===== src/rtl/riot_pkg.sv =====
// ============================================================================
// riot_pkg : shared types, address fields and flag positions.   Rev 1.0
// ============================================================================
`default_nettype none

package riot_pkg;

  typedef enum logic [1:0] {
    PS_1    = 2'b00,
    PS_8    = 2'b01,
    PS_64   = 2'b10,
    PS_1024 = 2'b11
  } prescale_e;

  localparam int REGION_BIT = 4;
  localparam int IDX_MSB    = 3;
  localparam int IDX_LSB    = 1;
  localparam int SEL_BIT    = 0;

  localparam int TFLAG_BIT  = 7;
  localparam int EFLAG_BIT  = 6;

  function automatic logic [9:0] prescale_div_m1(input prescale_e ps);
    case (ps)
      PS_1:    prescale_div_m1 = 10'd0;
      PS_8:    prescale_div_m1 = 10'd7;
      PS_64:   prescale_div_m1 = 10'd63;
      default: prescale_div_m1 = 10'd1023;
    endcase
  endfunction

endpackage

`default_nettype wire


===== src/rtl/riot_timer.sv =====
// ============================================================================
// riot_timer : 8-bit interval timer, selectable prescaler, fast phase.  Rev 1.0
// ============================================================================
`default_nettype none

module riot_timer
  import riot_pkg::*;
(
  input  logic       phi2,
  input  logic       rst,
  input  logic       load,
  input  logic [7:0] load_val,
  input  prescale_e  prescale,
  input  logic       clr_flag,
  output logic [7:0] count,
  output logic       tflag
);

  logic [7:0] count_q, count_d;
  logic [9:0] pc_q, pc_d;
  prescale_e  prescale_q, prescale_d;
  logic       fast_q, fast_d;
  logic       tflag_q, tflag_d;

  always_comb begin
    count_d    = count_q;
    pc_d       = pc_q;
    prescale_d = prescale_q;
    fast_d     = fast_q;
    tflag_d    = tflag_q;
    if (load) begin
      count_d    = load_val;
      prescale_d = prescale;
      pc_d       = prescale_div_m1(prescale);
      fast_d     = 1'b0;
      tflag_d    = 1'b0;
    end else begin
      if (clr_flag) tflag_d = 1'b0;
      if (pc_q != 10'd0) begin
        pc_d = pc_q - 10'd1;
      end else begin
        count_d = count_q - 8'd1;
        if (count_q == 8'h00) begin
          tflag_d = 1'b1;
          fast_d  = 1'b1;
        end
        // Post-underflow reload uses the updated fast bit so counting is /1 at once.
        pc_d = fast_d ? 10'd0 : prescale_div_m1(prescale_q);
      end
    end
  end

  always_ff @(posedge phi2 or posedge rst) begin
    if (rst) begin
      count_q    <= 8'h00;
      pc_q       <= prescale_div_m1(PS_1024);
      prescale_q <= PS_1024;
      fast_q     <= 1'b0;
      tflag_q    <= 1'b0;
    end else begin
      count_q    <= count_d;
      pc_q       <= pc_d;
      prescale_q <= prescale_d;
      fast_q     <= fast_d;
      tflag_q    <= tflag_d;
    end
  end

  assign count = count_q;
  assign tflag = tflag_q;

endmodule

`default_nettype wire


===== src/rtl/riot_multiport.sv =====
// ============================================================================
// riot_multiport : N-port RIOT I/O block with interval timer.  Rev 1.0
// Optional edge interrupt on port 0 pin EDGE_PIN: define RIOT_EDGE_IRQ_EN.
// ============================================================================
`default_nettype none

module riot_multiport
  import riot_pkg::*;
#(
  parameter int NUM_PORTS = 2,
  parameter int PORT_W    = 8,
  parameter int EDGE_PIN  = 7
) (
  input  logic                        phi2,
  input  logic                        rst,
  input  logic                        cs,
  input  logic                        we_n,
  input  logic [4:0]                  addr,
  input  logic [7:0]                  di,
  output logic [7:0]                  do_,
  output logic                        oe,
  input  logic [NUM_PORTS*PORT_W-1:0] pi,
  output logic [NUM_PORTS*PORT_W-1:0] po,
  output logic [NUM_PORTS*PORT_W-1:0] ddr,
  output logic                        irq_n
);

  localparam int PW = NUM_PORTS * PORT_W;

  if (EDGE_PIN >= PORT_W) begin : g_edge_pin_check
    $error("EDGE_PIN must be below PORT_W");
  end

  logic [2:0] idx;
  logic       timer_sel, sel, wr, rd, port_wr, tmr_load, tmr_rd;
  logic [7:0] port_rd, flag_byte, count;
  logic       tflag, eflag, eie;
  logic [PW-1:0] po_q, po_d, ddr_q, ddr_d;
  logic       tie_q, tie_d, irq_n_q, irq_n_d;

  assign idx       = addr[IDX_MSB:IDX_LSB];
  assign timer_sel = addr[REGION_BIT];
  assign sel       = addr[SEL_BIT];
  assign wr        = cs & ~we_n;
  assign rd        = cs & we_n;
  assign port_wr   = wr & ~timer_sel;
  assign tmr_load  = wr & timer_sel & ~sel;
  assign tmr_rd    = rd & timer_sel & ~sel;

  // Indices at or above NUM_PORTS match no loop entry: writes drop, reads give 0.
  always_comb begin
    po_d    = po_q;
    ddr_d   = ddr_q;
    port_rd = 8'h00;
    for (int n = 0; n < NUM_PORTS; n++) begin
      if (idx == 3'(n)) begin
        if (port_wr) begin
          if (sel) ddr_d[n*PORT_W +: PORT_W] = di[PORT_W-1:0];
          else     po_d[n*PORT_W +: PORT_W]  = di[PORT_W-1:0];
        end
        port_rd = sel ? 8'(ddr_q[n*PORT_W +: PORT_W])
                      : 8'((ddr_q[n*PORT_W +: PORT_W] & po_q[n*PORT_W +: PORT_W]) |
                           (~ddr_q[n*PORT_W +: PORT_W] & pi[n*PORT_W +: PORT_W]));
      end
    end
  end

  riot_timer u_timer (
    .phi2     (phi2),
    .rst      (rst),
    .load     (tmr_load),
    .load_val (di),
    .prescale (prescale_e'(addr[3:2])),
    .clr_flag (tmr_rd),
    .count    (count),
    .tflag    (tflag)
  );

`ifdef RIOT_EDGE_IRQ_EN
  logic ectl_wr, flag_rd, edge_hit;
  logic eie_q, eie_d, epol_q, epol_d, eflag_q, eflag_d, prev_q;

  assign ectl_wr = wr & timer_sel & sel;
  assign flag_rd = rd & timer_sel & sel;

  always_comb begin
    eie_d    = eie_q;
    epol_d   = epol_q;
    if (ectl_wr) begin
      eie_d  = di[1];
      epol_d = di[0];
    end
    edge_hit = epol_q ? (~prev_q & pi[EDGE_PIN]) : (prev_q & ~pi[EDGE_PIN]);
    eflag_d  = eflag_q;
    if (flag_rd)  eflag_d = 1'b0;
    if (edge_hit) eflag_d = 1'b1;
  end

  always_ff @(posedge phi2 or posedge rst) begin
    if (rst) begin
      eie_q   <= 1'b0;
      epol_q  <= 1'b0;
      eflag_q <= 1'b0;
      prev_q  <= 1'b0;
    end else begin
      eie_q   <= eie_d;
      epol_q  <= epol_d;
      eflag_q <= eflag_d;
      prev_q  <= pi[EDGE_PIN];
    end
  end

  assign eflag = eflag_q;
  assign eie   = eie_q;
`else
  assign eflag = 1'b0;
  assign eie   = 1'b0;
`endif

  always_comb begin
    flag_byte            = 8'h00;
    flag_byte[TFLAG_BIT] = tflag;
    flag_byte[EFLAG_BIT] = eflag;
    tie_d                = (tmr_load | tmr_rd) ? addr[1] : tie_q;
    irq_n_d              = ~((tflag & tie_q) | (eflag & eie));
  end

  always_ff @(posedge phi2 or posedge rst) begin
    if (rst) begin
      po_q    <= '0;
      ddr_q   <= '0;
      tie_q   <= 1'b0;
      irq_n_q <= 1'b1;
    end else begin
      po_q    <= po_d;
      ddr_q   <= ddr_d;
      tie_q   <= tie_d;
      irq_n_q <= irq_n_d;
    end
  end

  assign do_   = timer_sel ? (sel ? flag_byte : count) : port_rd;
  assign oe    = cs & we_n;
  assign po    = po_q;
  assign ddr   = ddr_q;
  assign irq_n = irq_n_q;

endmodule

`default_nettype wire

===== config.mk =====
export PLATFORM = ihp-sg13g2
export DESIGN_NAME = riot_multiport
export DESIGN_NICKNAME = d
export VERILOG_FILES = /design/src/rtl/riot_pkg.sv /design/src/rtl/riot_timer.sv /design/src/rtl/riot_multiport.sv
export SDC_FILE = /design/constraint.sdc
export NUM_CORES = 1
export LEC_CHECK = 0
export ABC_AREA = 1
export BUFFER_PORTS_ARGS = -buffer_cell sg13g2_buf_2
export CAP_MARGIN = 40
export CORE_MARGIN = 17
export CORE_UTILIZATION = 30
export CTS_BUF_LIST = sg13g2_buf_8
export DETAILED_ROUTE_END_ITERATION = 10
export PLACE_DENSITY = 0.6
export SLEW_MARGIN = 20
export SYNTH_ARGS = -nofsm -noshare
export SYNTH_HDL_FRONTEND = slang
export SYNTH_SLANG_ARGS = --single-unit
export TNS_END_PERCENT = 20

===== constraint.sdc =====
create_clock -name phi2 -period 1.8 [get_ports phi2]
set_input_delay 0.18 -clock phi2 [delete_from_list [all_inputs] [get_ports phi2]]
set_output_delay 0.18 -clock phi2 [all_outputs]
set_load 0.05 [all_outputs]

=== After elaboration in Yosys (flattened, before gate mapping) ===
Index checks and enable logic that the tools add are counted.

* Multiplexer cells: 22
* Add/subtract/negate cells: 2
* Bitwise gates (word level): 21
* Reductions and logical operators: 9
* Equality and inequality tests: 6

{| class="wikitable"
|+ Operators by type and width
! cell !! number
|-
| two-way mux 8 bit || 8
|-
| one-hot mux 10 bit (3 select lines) || 2
|-
| AND 8 bit || 4
|-
| two-way mux 10 bit || 3
|-
| NOT 8 bit || 2
|-
| bitwise OR 8 bit || 2
|-
| AND reduction 3 bit || 4
|-
| nonzero test 10 bit || 1
|-
| subtractor 10 x 1 -> 10 bit (second input constant) || 1
|-
| two-way mux 1 bit || 9
|-
| AND 1 bit || 8
|-
| logical NOT 8 bit || 1
|-
| subtractor 8 x 1 -> 8 bit (second input constant) || 1
|-
| == test 2 x 1 -> 1 bit (second input constant) || 2
|-
| == test 2 bit (second input constant) || 2
|-
| logical NOT 2 bit || 2
|-
| NOT 1 bit || 4
|-
| == test 3 x 1 -> 1 bit (second input constant) || 1
|-
| logical NOT 3 bit || 1
|-
| inequality test 2 bit (second input constant) || 1
|-
| bitwise OR 1 bit || 1
|}

* Output and inout port bits: 42
* Input port bits: 33
* Logic and storage cells: 71
* Register bits: 56

=== Longest topological paths before layout ===
Gate-level depths: netlist of the first run.

* Word-level depth: 8
* Depth in mapped cells: 11
* Mapped depth without buffers: 11

=== Hierarchy ===
From an unflattened synthesis of the first run, not the netlist that was laid out.

* Cell total of the unflattened synthesis: 417
* Area total of the unflattened synthesis: 5737.1 um^2

{| class="wikitable"
|+ Modules (own cells, without submodules)
! module !! cells each !! area each (um^2) !! sequential area each (um^2) !! times used
|-
| riot_multiport || 272 || 3621.5 || 1665.6 || 1
|-
| riot_timer || 145 || 2115.6 || 1077.8 || 1
|}

=== Least setup slack after synthesis of the first run ===
No wires, ideal clock.

* Path kind: input port to output port
* Start point: in addr[0]
* End point: out do_[7]
* Required time: 1.620 ns
* Arrival: 1.056 ns
* Stages on the path: 5
* Slack: 0.564 ns
* Path buffers: 2
* Path through: buf_2 -> inv_1 -> buf_1 -> o21ai_1 -> o21ai_1

* Cells in the longest elaborated chain, start to end: 4
* Elaborated cells between the ends (all ways): 6
* Those cells by class: 6 x mux

{| class="wikitable"
|+ Ends and longest elaborated chain
! element !! RTL line !! RTL
|-
| start: declaration || riot_multiport.sv:18 || <nowiki>input logic [4:0] addr,</nowiki>
|-
| two-way mux 8 bit || riot_multiport.sv:61 || <nowiki>port_rd = sel ? 8'(ddr_q[n*PORT_W +: PORT_W])</nowiki>
|-
| two-way mux 8 bit (2 in series) || riot_multiport.sv:56 || <nowiki>if (idx == 3'(n)) begin</nowiki>
|-
| two-way mux 8 bit (*) || riot_multiport.sv:142 || <nowiki>assign do_ = timer_sel ? (sel ? flag_byte : count) : port_rd;</nowiki>
|-
| end: declaration || riot_multiport.sv:20 || <nowiki>output logic [7:0] do_,</nowiki>
|}

Every way passes the cells marked *; elsewhere a longest branch is shown, timed or not.

=== Worst setup path after layout of the first run ===
* Start point: reg u_timer.count_q[0] (netlist: u_timer.count[0])
* End point: reg u_timer.pc_q[9]

* Cells in the longest elaborated chain, start to end: 7

{| class="wikitable"
|+ Ends and longest elaborated chain
! element !! RTL line !! RTL
|-
| start: declaration || riot_timer.sv:19 || <nowiki>logic [7:0] count_q, count_d;</nowiki>
|-
| start signal: assignment || riot_timer.sv:61 || <nowiki>count_q <= count_d;</nowiki>
|-
| logical NOT 8 bit || riot_timer.sv:43 || <nowiki>if (count_q == 8'h00) begin</nowiki>
|-
| two-way mux 1 bit || riot_timer.sv:43 ||
|-
| two-way mux 1 bit || riot_timer.sv:39 || <nowiki>if (pc_q != 10'd0) begin</nowiki>
|-
| two-way mux 1 bit || riot_timer.sv:31 || <nowiki>if (load) begin</nowiki>
|-
| two-way mux 10 bit || riot_timer.sv:48 || <nowiki>pc_d = fast_d ? 10'd0 : prescale_div_m1(prescale_q);</nowiki>
|-
| two-way mux 10 bit || riot_timer.sv:39 ||
|-
| two-way mux 10 bit || riot_timer.sv:31 ||
|-
| end signal: assignment || riot_timer.sv:56 || <nowiki>pc_q <= prescale_div_m1(PS_1024);</nowiki>
|-
| end signal: assignment || riot_timer.sv:62 || <nowiki>pc_q <= pc_d;</nowiki>
|-
| end: declaration || riot_timer.sv:20 || <nowiki>logic [9:0] pc_q, pc_d;</nowiki>
|}

Every way passes these cells. The select of a mux whose other input is x is not followed.
A chain may end at the register's enable or synchronous reset.

==> out/qor.yml, run 1 <==
postCtsSetupRepairBufs: 0
clock_latency_ns: 0.18
ys_top_cells_by_area: "dfrbpq_1, o21ai_1, a21oi_1"
synth_top_area_cell: "dfrbpq_1"
grt_usage: 0.0616
area_growth_pct: 18.7
period_needed_ns: 1.51
overflow: 0
drc_errors: 0
tns_ns: 0
insertedDiodeCount: 0
min_path_type: "input port to flop"
clock_skew_ns: 0.00300
synthDistinctLibCells: 24
slew_violations: 0
routed_wl_um: 12600
ys_seq_elements: 56
critPathCaptureType: "flop"
cp_max_fo: 5
yosysWarnings: 1
cp-start-kind: "flop"
rows: 34
io_buffers: 74
wl_metal3_um: 6210
status: "complete, no violations"
syn_inst: 374
via_per_inst: 5.86
powerDensity_mw_per_mm2: 635
rsz0062_at_grt: "false"
die_h_um: 167
vias: 2773
hold_viol_final: 0
place_congestion: 0.540
ir_drop_v: 0.0118
antenna_found_initial: 0
die_area_mm2: 0.0280
pin_count: 75
r2r-end: "u_timer.pc_q[9]"
fin_nets: 508
drt-metal2-wl_um: 6360
reg2reg_depth: 7
criticalPathCategory: "flop to flop"
ys_seq_area_frac: 0.514
r2r-start: "u_timer.count[0]"
clock-sinks: 56
p_leak_nw: 697
dp_hpwl_um: 10200
post-route-period-util: 0.839
fp.dieW_um: 167
holdCritStartpoint: "di[2]"
synthesis.area_mm2: 0.00534
drive_above_1_share: 0.195
min_path_cells: 3
tightest_slew_ns: 0.316
drv_fanout: 0
path_clk_slew_ns: 0.03
max_slew_margin: 0.874
grt_pass1_vias: 2901
wl_per_cell_um: 26.7
grt_max_degree: 9
start_util: 0.312
dr_wl_metal4_um: 69
cp.arrival_ns: 1.55
cts_htree_levels: 3
grt_pass1_wl_um: 19500
maxCapViolCount: 0
core_area_mm2: 0.0171
syn-num-nets: 407
rrSetupSlack_ns: 0.29
drt_iter0_markers: 128
cts_hold_buf: 0
tap_cells: 0
final_util: 0.371
min_to: "ddr[2]"
drt_pre_antenna_iters: 4
setup-violations-final: 0
cts.repair.resized: 0
postRouteAntennaNets: 0
synth_top_area_frac: 0.514
clockRootBuffer: "buf_8"
fmax_mhz: 662
numCtsBuffers: 9
required_ns: 1.84
synth_area_per_cell_um2: 14.3
cts_tree: "built"
cts_buffer_depth: 2
## worst max-delay path by stage
stage	startpoint	cells past startpoint	end	slack [ns]
detailed placement	addr[4]	12	u_timer.pc_q[9]	0.32
finish	u_timer.count[0]	7	u_timer.pc_q[9]	0.29
CTS	u_timer.count[0]	7	u_timer.pc_q[9]	0.31
floorplan	rst	1	ddr[0]	0.43
global placement	addr[0]	9	do_[5]	0.31
global route	u_timer.count[0]	7	u_timer.pc_q[9]	0.11
## logic make-up (layout without fill, tap and decap cells)
kind of cell,Yosys count,after routing,synth area share
simple gates,136,136,0.211
compound gates,107,107,0.182
buf+inv,71,170,0.0802
flops,56,56,0.514
xor+xnor,2,2,0.00544
mux,2,2,0.00680
## state kept, by name, indices dropped and copies added, names as in the netlist
signal	count
irq_n	1
u_timer.prescale_q	2
u_timer.pc_q	10
ddr	16
po	16
u_timer.fast_q	1
u_timer.tflag	1
tie_q	1
u_timer.count	8
## synthesized netlist by cell type (all sizes together)
library cell,number
nand4,3
o21ai,60
and2,1
dfrbpq,56
inv,60
nor2b,9
xnor2,1
nand2,43
buf,11
a21oi,46
xor2,1
a21o,1
mux2,2
nand3b,2
nor3,22
nor2,40
nand3,16
## where the power goes
part / internal (mW) / total [mW] / switching, mW
sequential: 2.11 / 2.26 / 0.158
clock: 0.369 / 0.680 / 0.311
combinational: 0.378 / 1.08 / 0.699
total: 2.85 / 4.02 / 1.17
## through the flow
stage | hold WS, ns | instance area [um^2] | total power [mW] | setup WS [ns] | std cells
after floorplan | 0.247 | 5340 | 3.03 | 0.431 | 374
after global placement | 0.258 | 6120 | 3.34 | 0.314 | 464
after detailed placement | 0.259 | 6120 | 3.35 | 0.318 | 464
after CTS | 0.172 | 6340 | 4.03 | 0.309 | 473
after global routing | 0.178 | 6340 | 4.20 | 0.106 | 473
final | 0.180 | 6340 | 4.02 | 0.290 | 473
## cell usage in the layout (no fill, tap or decap)
cell type	instances
xnor2_1	1
nor2b_1	8
mux2_1	2
nor2_1	38
nor2b_2	1
nand3_1	16
buf_1	26
nand2_2	2
nor2_2	2
buf_8	10
o21ai_1	60
xor2_1	1
and2_1	1
nor3_2	2
inv_1	59
nor3_1	20
nand4_1	3
nand3b_1	2
nand2_1	41
dfrbpq_1	56
a21o_1	1
inv_2	1
buf_2	74
a21oi_1	46
## area by class of cell
cell class	instances	area, um^2
fill	1131	10800
sequential	56	2740
multi-input combinational	247	2170
timing repair buffer	101	884
inverter	60	328
clock buffer	9	212
## layer usage
metal   share of wire  track usage  up-vias
Metal2           0.50        0.147     1281
Metal1              -            -     1475
Metal4         0.0055            0        0
Metal3           0.49        0.104       17
Metal5              0            0        -
## critical path, stage by stage (launching register included)
cell and delay, ns:
dfrbpq_1 0.22, nor2_1 0.14, nand4_1 0.25, nor3_1 0.29, a21oi_1 0.15, nand4_1 0.08, nand2_1 0.14, nor2b_1 0.10
Note: power is estimated with default switching activity, not from simulation.
==> inputs of run 2 (changes only) <==
ABC_AREA = 0   (was 1)
PLACE_DENSITY = 0.61   (was 0.6)
clock period = 1.3 ns   (was 1.8 ns; I/O delays follow)
==> run 2 against run 1 <==
Clock power up 35%. Register-to-register slack worse by 0.17 ns. Area after synthesis down 0.61%. Cell area up 2.1%. Hold slack worse by 0.051 ns. Non-clock buffer count up 18. Sequential power up 34%. Total power up 25%. Via count down 9.1%. Sequential share of layout area down 0.90 points. Synthesized cell count down 21%. Die area down 0.49%. Largest power group unchanged.
==> out/qor.yml, run 2 <==
synthFlopType: "dfrbpq_1"  # unchanged
wl_per_cell_um: 28.5  # was 26.7 um
hold_viol_final: 0  # unchanged
drt_iter0_markers: 118  # was 128
synth_comb_area_leader: "simple AND/OR/NAND/NOR gates"  # unchanged
postRouteAntennaNets: 0  # unchanged
slowest_delay_ns: 0.18  # was 0.29 ns
fin_nets: 446  # was 508
clock_skew_ns: 0.00243  # was 0.00300 ns
cp.buffers_inverters: 3  # was 0
final_area_mm2: 0.00647  # was 0.00634 mm^2
grt_max_degree: 9  # unchanged
period_needed_ns: 1.20
dp_hpwl_um: 9430  # was 10200 um
drt_pre_antenna_iters: 4  # unchanged
slowest_stage: "and2_1"  # was nor3_1
power.share.clock: 0.181  # was 0.169
io_buffers: 74  # unchanged
synth_most_common_cell: "o21ai_1"  # unchanged
required_ns: 1.17  # was 1.84 ns
clock-sinks: 56  # unchanged
rows: 34  # unchanged
fmax_mhz: 833
whs_ns: 0.129  # was 0.180 ns
ir_drop_v: 0.0116  # was 0.0118 V
synth_top_area_frac: 0.517  # was 0.514
die_h_um: 167  # about the same
yosys-top-cells-count: "o21ai_1, dfrbpq_1, mux2_1"  # was o21ai_1, inv_1, dfrbpq_1
synthDistinctLibCells: 30  # was 24
area_growth_pct: 21.9  # was 18.7%
antenna_found_initial: 0  # unchanged
cp_top_family: "buffers and inverters"  # was simple AND/OR/NAND/NOR gates
overflow: 0  # unchanged
syn_inst: 297  # was 374
seq_power_share: 0.601  # was 0.563
switching_share: 0.250  # was 0.291
tightest_slew_ns: 0.266  # was 0.316 ns
final_cell_mix: "buf_2, o21ai_1, dfrbpq_1"  # was buf_2, o21ai_1, inv_1
synth_area_per_cell_um2: 17.9  # was 14.3 um^2
place_congestion: 0.523  # was 0.540
grt_usage: 0.0579  # was 0.0616
cts_hold_buf: 0  # unchanged
tns_ns: 0  # unchanged
status: "complete, no violations"  # unchanged
synth-compound-area-share: 0.141  # was 0.182
synth_xor_area_frac: 0.0219  # was 0.00544
grt_pass1_wl_um: 18200  # was 19500 um
routed_wl_um: 11700  # was 12600 um
dpl_cell_area_mm2: 0.00624  # was 0.00612 mm^2
yosysWarnings: 1  # unchanged
synthesis.area_mm2: 0.00531  # was 0.00534 mm^2
cts_tree: "built"  # unchanged
synth_top_area_cell: "dfrbpq_1"  # unchanged
grt_pass1_vias: 2674  # was 2901
pin_count: 75  # unchanged
cts.repair.resized: 0  # unchanged
max_slew_margin: 0.894  # was 0.874
rsz0062_at_grt: "false"  # unchanged
maxCapViolCount: 0  # unchanged
synth.area.mux_share: 0.116  # was 0.00680
ys_seq_elements: 56  # unchanged
cell_internal_pwr_mw: 3.78  # was 2.85 mW
min_path_type: "input port to flop"  # unchanged
synthSimpleGateAreaFrac: 0.177  # was 0.211
ys_top_cells_by_area: "dfrbpq_1, mux2_1, o21ai_1"  # was dfrbpq_1, o21ai_1, a21oi_1
vias: 2521  # was 2773
criticalPathCategory: "input port to output port"  # was flop to flop
setup-violations-final: 0  # unchanged
core_area_mm2: 0.0170  # was 0.0171 mm^2
clock_latency_ns: 0.18  # about the same
ys_seq_area_frac: 0.517  # was 0.514
final_common_cell: "buf_2"  # unchanged
cts_buffer_depth: 2  # unchanged
cp_common_cell: "buf_2"  # was nand4_1
slew_violations: 0  # unchanged
cp-start-kind: "input port"  # was flop
clockRootBuffer: "buf_8"  # unchanged
powerDensity_mw_per_mm2: 780  # was 635 mW/mm^2
start_util: 0.312  # about the same
combPwrFrac: 0.218  # was 0.268
tap_cells: 0  # unchanged
p_leak_nw: 690  # was 697 nW
critPathCaptureType: "output port"  # was flop
drv_fanout: 0  # unchanged
crit_chain: "buf_2, nor2_1, and2_1, buf_2, a22oi_1, o21ai_1, buf_2"  # was nor2_1, nand4_1, nor3_1, a21oi_1, nand4_1, nand2_1, nor2b_1
post-route-period-util: 0.923
cts_htree_levels: 3  # unchanged
syn-num-nets: 330  # was 407
drc_errors: 0  # unchanged
drive_above_1_share: 0.248  # was 0.195
die_area_mm2: 0.0279  # was 0.0280 mm^2
cp.arrival_ns: 1.07  # was 1.55 ns
cp_max_fo: 6  # was 5
via_per_inst: 6.13  # was 5.86
fp.dieW_um: 167  # about the same
path_clk_slew_ns: 0.03  # about the same
insertedDiodeCount: 0  # unchanged
numCtsBuffers: 9  # unchanged
p_switching_mw: 1.26  # was 1.17 mW
fillCellCount: 1096  # was 1131
-- run 2: changes by cell type after synthesis, moves of 16 or more --
cell / previous run / this run
nor2_1: 38 / 13
a21oi_1: 46 / 11
nand2_1: 41 / 15
inv_1: 59 / 7
nor3_1: 20 / 4
nand2b_1: 0 / 22
mux2_1: 2 / 34
-- run 2: timing repair --
item	CTS	global route
endpoints found under the setup margin	0	5
setup buffers	0	1
hold endpoints to repair	0	0
-- run 2: final cells by class --
type                    count  area [um^2]  area share
flip-flops and latches     56         2740       0.424
multi-input cells         220         2420       0.374
repair buffers            119         1050       0.163
clock buffers               9          212      0.0328
inverters                   7         39.9     0.00617
-- run 2: cells by family after synthesis --
logic type,count (synthesis)
AND/OR/NAND/NOR,98
AO/OA/AOI/OAI,80
flip-flops,56
multiplexers,34
buffers and inverters,21
XOR/XNOR,8
-- run 2: routing by layer --
layer	GRT usage	routed length, um	vias up
Metal5	0	7	-
Metal4	0	162	2
Metal3	0.0964	5660	35
Metal2	0.140	5890	1146
Metal1	-	-	1338
-- run 2: path summary, 6_finish.rpt --
kind | start | to | slack [ns] | cells after the start
worst min register to register | tie_q | irq_n | 0.27 | 1
worst min-delay path | addr[2] | u_timer.prescale_q[0] | 0.13 | 2
max in group asynchronous | rst | po[5] | 0.64 | 4
worst max-delay path | addr[2] | do_[5] | 0.10 | 7
min in group asynchronous | rst | u_timer.tflag | 0.23 | 2
worst max register to register | u_timer.pc_q[1] | u_timer.count[5] | 0.12 | 5
-- run 2: power groups by stage --
stage | sequential (mW) | combinational [mW] | clock, mW
6_report | 3.03 | 1.10 | 0.915
5_1_grt | 3.07 | 1.20 | 0.982
4_1_cts | 3.03 | 1.09 | 0.920
3_5_place_dp | 3.05 | 1.09 | 0
3_3_place_gp | 3.04 | 1.07 | 0
2_1_floorplan | 3.22 | 0.541 | 0
-- run 2: worst reg2reg max path, stage delays in order, from the launching register on --
cell      delay [ns]
dfrbpq_1        0.22
nand4_1         0.20
or3_2           0.27
nor4_1          0.17
xnor2_1         0.13
o21ai_1         0.06
-- run 2: through the flow --
| step | setup WS [ns] | total power [mW] | std cells | util |
|---|---|---|---|---|
| 2_1_floorplan | 0.0770 | 3.76 | 297 | - |
| 3_3_place_gp | 0.121 | 4.12 | 401 | 0.367 |
| 3_5_place_dp | 0.101 | 4.14 | 401 | 0.367 |
| 4_1_cts | 0.0957 | 5.05 | 410 | 0.379 |
| 5_1_grt | 0.0151 | 5.26 | 411 | 0.380 |
| 6_report | 0.100 | 5.05 | 411 | 0.380 |
==> inputs of run 3 (changes only) <==
MAX_ROUTING_LAYER = Metal4   (was not set)
==> run 3 against run 2 <==
Clock power fell by 0.4%. Critical endpoint unchanged. Fmax fell by 0.19%. Hold slack barely moved. Cell area fell by 0.22%. Die area did not move.
==> out/qor.yml, run 3 (synthesized netlist as in run 2, its figures left out) <==
ir_drop_v: 0.0116  # about the same
min_path_type: "input port to flop"  # unchanged
crit_chain: "buf_2, nor2_1, and2_1, buf_2, a22oi_1, o21ai_1, buf_2"  # unchanged
drv_fanout: 0  # unchanged
final_util: 0.379  # was 0.380
cp_max_fo: 6  # unchanged
wl_per_cell_um: 28.5  # about the same
drt_iter0_markers: 128  # was 118
reg2reg_depth: 5  # unchanged
critPathLaunch: "addr[2]"  # unchanged
criticalPathCategory: "input port to output port"  # unchanged
fmax_mhz: 832  # was 833 MHz
maxCapViolCount: 0  # unchanged
fp.dieW_um: 167  # unchanged
grt_pass1_vias: 2683  # was 2674
r2r-end: "u_timer.count[5]"  # unchanged
powerDensity_mw_per_mm2: 779  # was 780 mW/mm^2
grt_max_degree: 9  # unchanged
slowest_stage: "and2_1"  # unchanged
antenna_found_initial: 0  # unchanged
dpl_cell_area_mm2: 0.00624  # unchanged
p_leak_nw: 691  # was 690 nW
holdCritStartpoint: "addr[2]"  # unchanged
power_mw: 5.03  # was 5.05 mW
cts_htree_levels: 3  # unchanged
drc_errors: 0  # unchanged
cp-start-kind: "input port"  # unchanged
stdcell_count: 410  # was 411
post-route-period-util: 0.925  # was 0.923
insertedDiodeCount: 0  # unchanged
fin_nets: 445  # was 446
vias: 2463  # was 2521
area_growth_pct: 21.6  # was 21.9%
grt_pass1_wl_um: 18300  # was 18200 um
final_common_cell: "buf_2"  # unchanged
drt_pre_antenna_iters: 4  # unchanged
min_path_cells: 2  # unchanged
clockRootBuffer: "buf_8"  # unchanged
pin_count: 75  # unchanged
io_buffers: 74  # unchanged
die_area_mm2: 0.0279  # unchanged
status: "complete, no violations"  # unchanged
core_area_mm2: 0.0170  # unchanged
place_congestion: 0.651  # was 0.523
min_to: "u_timer.prescale_q[0]"  # unchanged
clock_skew_ns: 0.00453  # was 0.00243 ns
cp.arrival_ns: 1.07  # about the same
start_util: 0.312  # unchanged
final_cell_mix: "buf_2, o21ai_1, dfrbpq_1"  # unchanged
tightest_slew_ns: 0.268  # was 0.266 ns
routed_wl_um: 11700  # about the same
required_ns: 1.17  # about the same
die_h_um: 167  # unchanged
setup-violations-final: 0  # unchanged
critPathCaptureType: "output port"  # unchanged
cts_buffer_depth: 2  # unchanged
tap_cells: 0  # unchanged
rrSetupSlack_ns: 0.12  # about the same
clock_latency_ns: 0.18  # about the same
postRouteAntennaNets: 0  # unchanged
drive_above_1_share: 0.246  # was 0.248
final_area_mm2: 0.00646  # was 0.00647 mm^2
hold_viol_final: 0  # unchanged
rsz0062_at_grt: "false"  # unchanged
cts_tree: "built"  # unchanged
tns_ns: 0  # unchanged
dp_hpwl_um: 9430  # unchanged
numCtsBuffers: 9  # unchanged
via_per_inst: 6.01  # was 6.13
grt_usage: 0.0806  # was 0.0579
slowest_delay_ns: 0.18  # about the same
slew_violations: 0  # unchanged
max_slew_margin: 0.893  # was 0.894
overflow: 0  # unchanged
period_needed_ns: 1.20  # about the same
cp_common_cell: "buf_2"  # unchanged
path_clk_slew_ns: 0.03  # about the same
rows: 34  # unchanged
dpl.cell_count: 401  # unchanged
r2r-start: "u_timer.pc_q[6]"  # was u_timer.pc_q[1]
clock-sinks: 56  # unchanged
## run 3: changes by cell type in the layout (fill, tap and decap cells not counted), sizes merged
cell,change
buf,-1
## run 3: stage by stage
stage | setup slack (ns) | hold WS [ns]
after floorplan | 0.0770 | 0.202
after global placement | 0.121 | 0.263
after detailed placement | 0.101 | 0.263
after CTS | 0.0957 | 0.124
after global routing | 0.00787 | 0.131
final | 0.0977 | 0.129
## run 3: area by class of cell
class | instances | area (um^2)
Sequential cell | 56 | 2740
Timing Repair Buffer | 118 | 1040
Inverter | 7 | 39.9
Fill cell | 1097 | 10600
Multi-Input combinational cell | 220 | 2420
Clock buffer | 9 | 212
## run 3: worst max path at each step
stage                     slack, ns  cells after the start                to
final                           0.1                      7            do_[5]
after detailed placement       0.10                      5  u_timer.count[5]
after global placement         0.12                      6   u_timer.pc_q[3]
after CTS                       0.1                      5  u_timer.count[5]
after floorplan                0.08                      6            do_[4]
after global routing          0.008                      5   u_timer.pc_q[7]
## run 3: power breakdown
group / switching [mW] / internal [mW]
clock: 0.400 / 0.510
sequential: 0.216 / 2.82
combinational: 0.639 / 0.445
total: 1.26 / 3.77
## run 3: routing by layer
metal	vias to the layer above	global-route usage	wire length, um
Metal5	-	-	0
Metal4	0	0	158
Metal3	19	0.0966	5640
Metal2	1113	0.140	5900
Metal1	1331	-	-
## run 3: worst max-delay path: cells and delay by family
kind,cells,cell delay [ns]
AOI/OAI and AO/OA,2,0.21
buffers and inverters,3,0.43
and+or+nand+nor,2,0.30
## run 3: repair_timing
action,CTS,global route
resized for setup,0,0
setup buffers,0,0
hold buffers,0,0
setup endpoints to repair,0,3
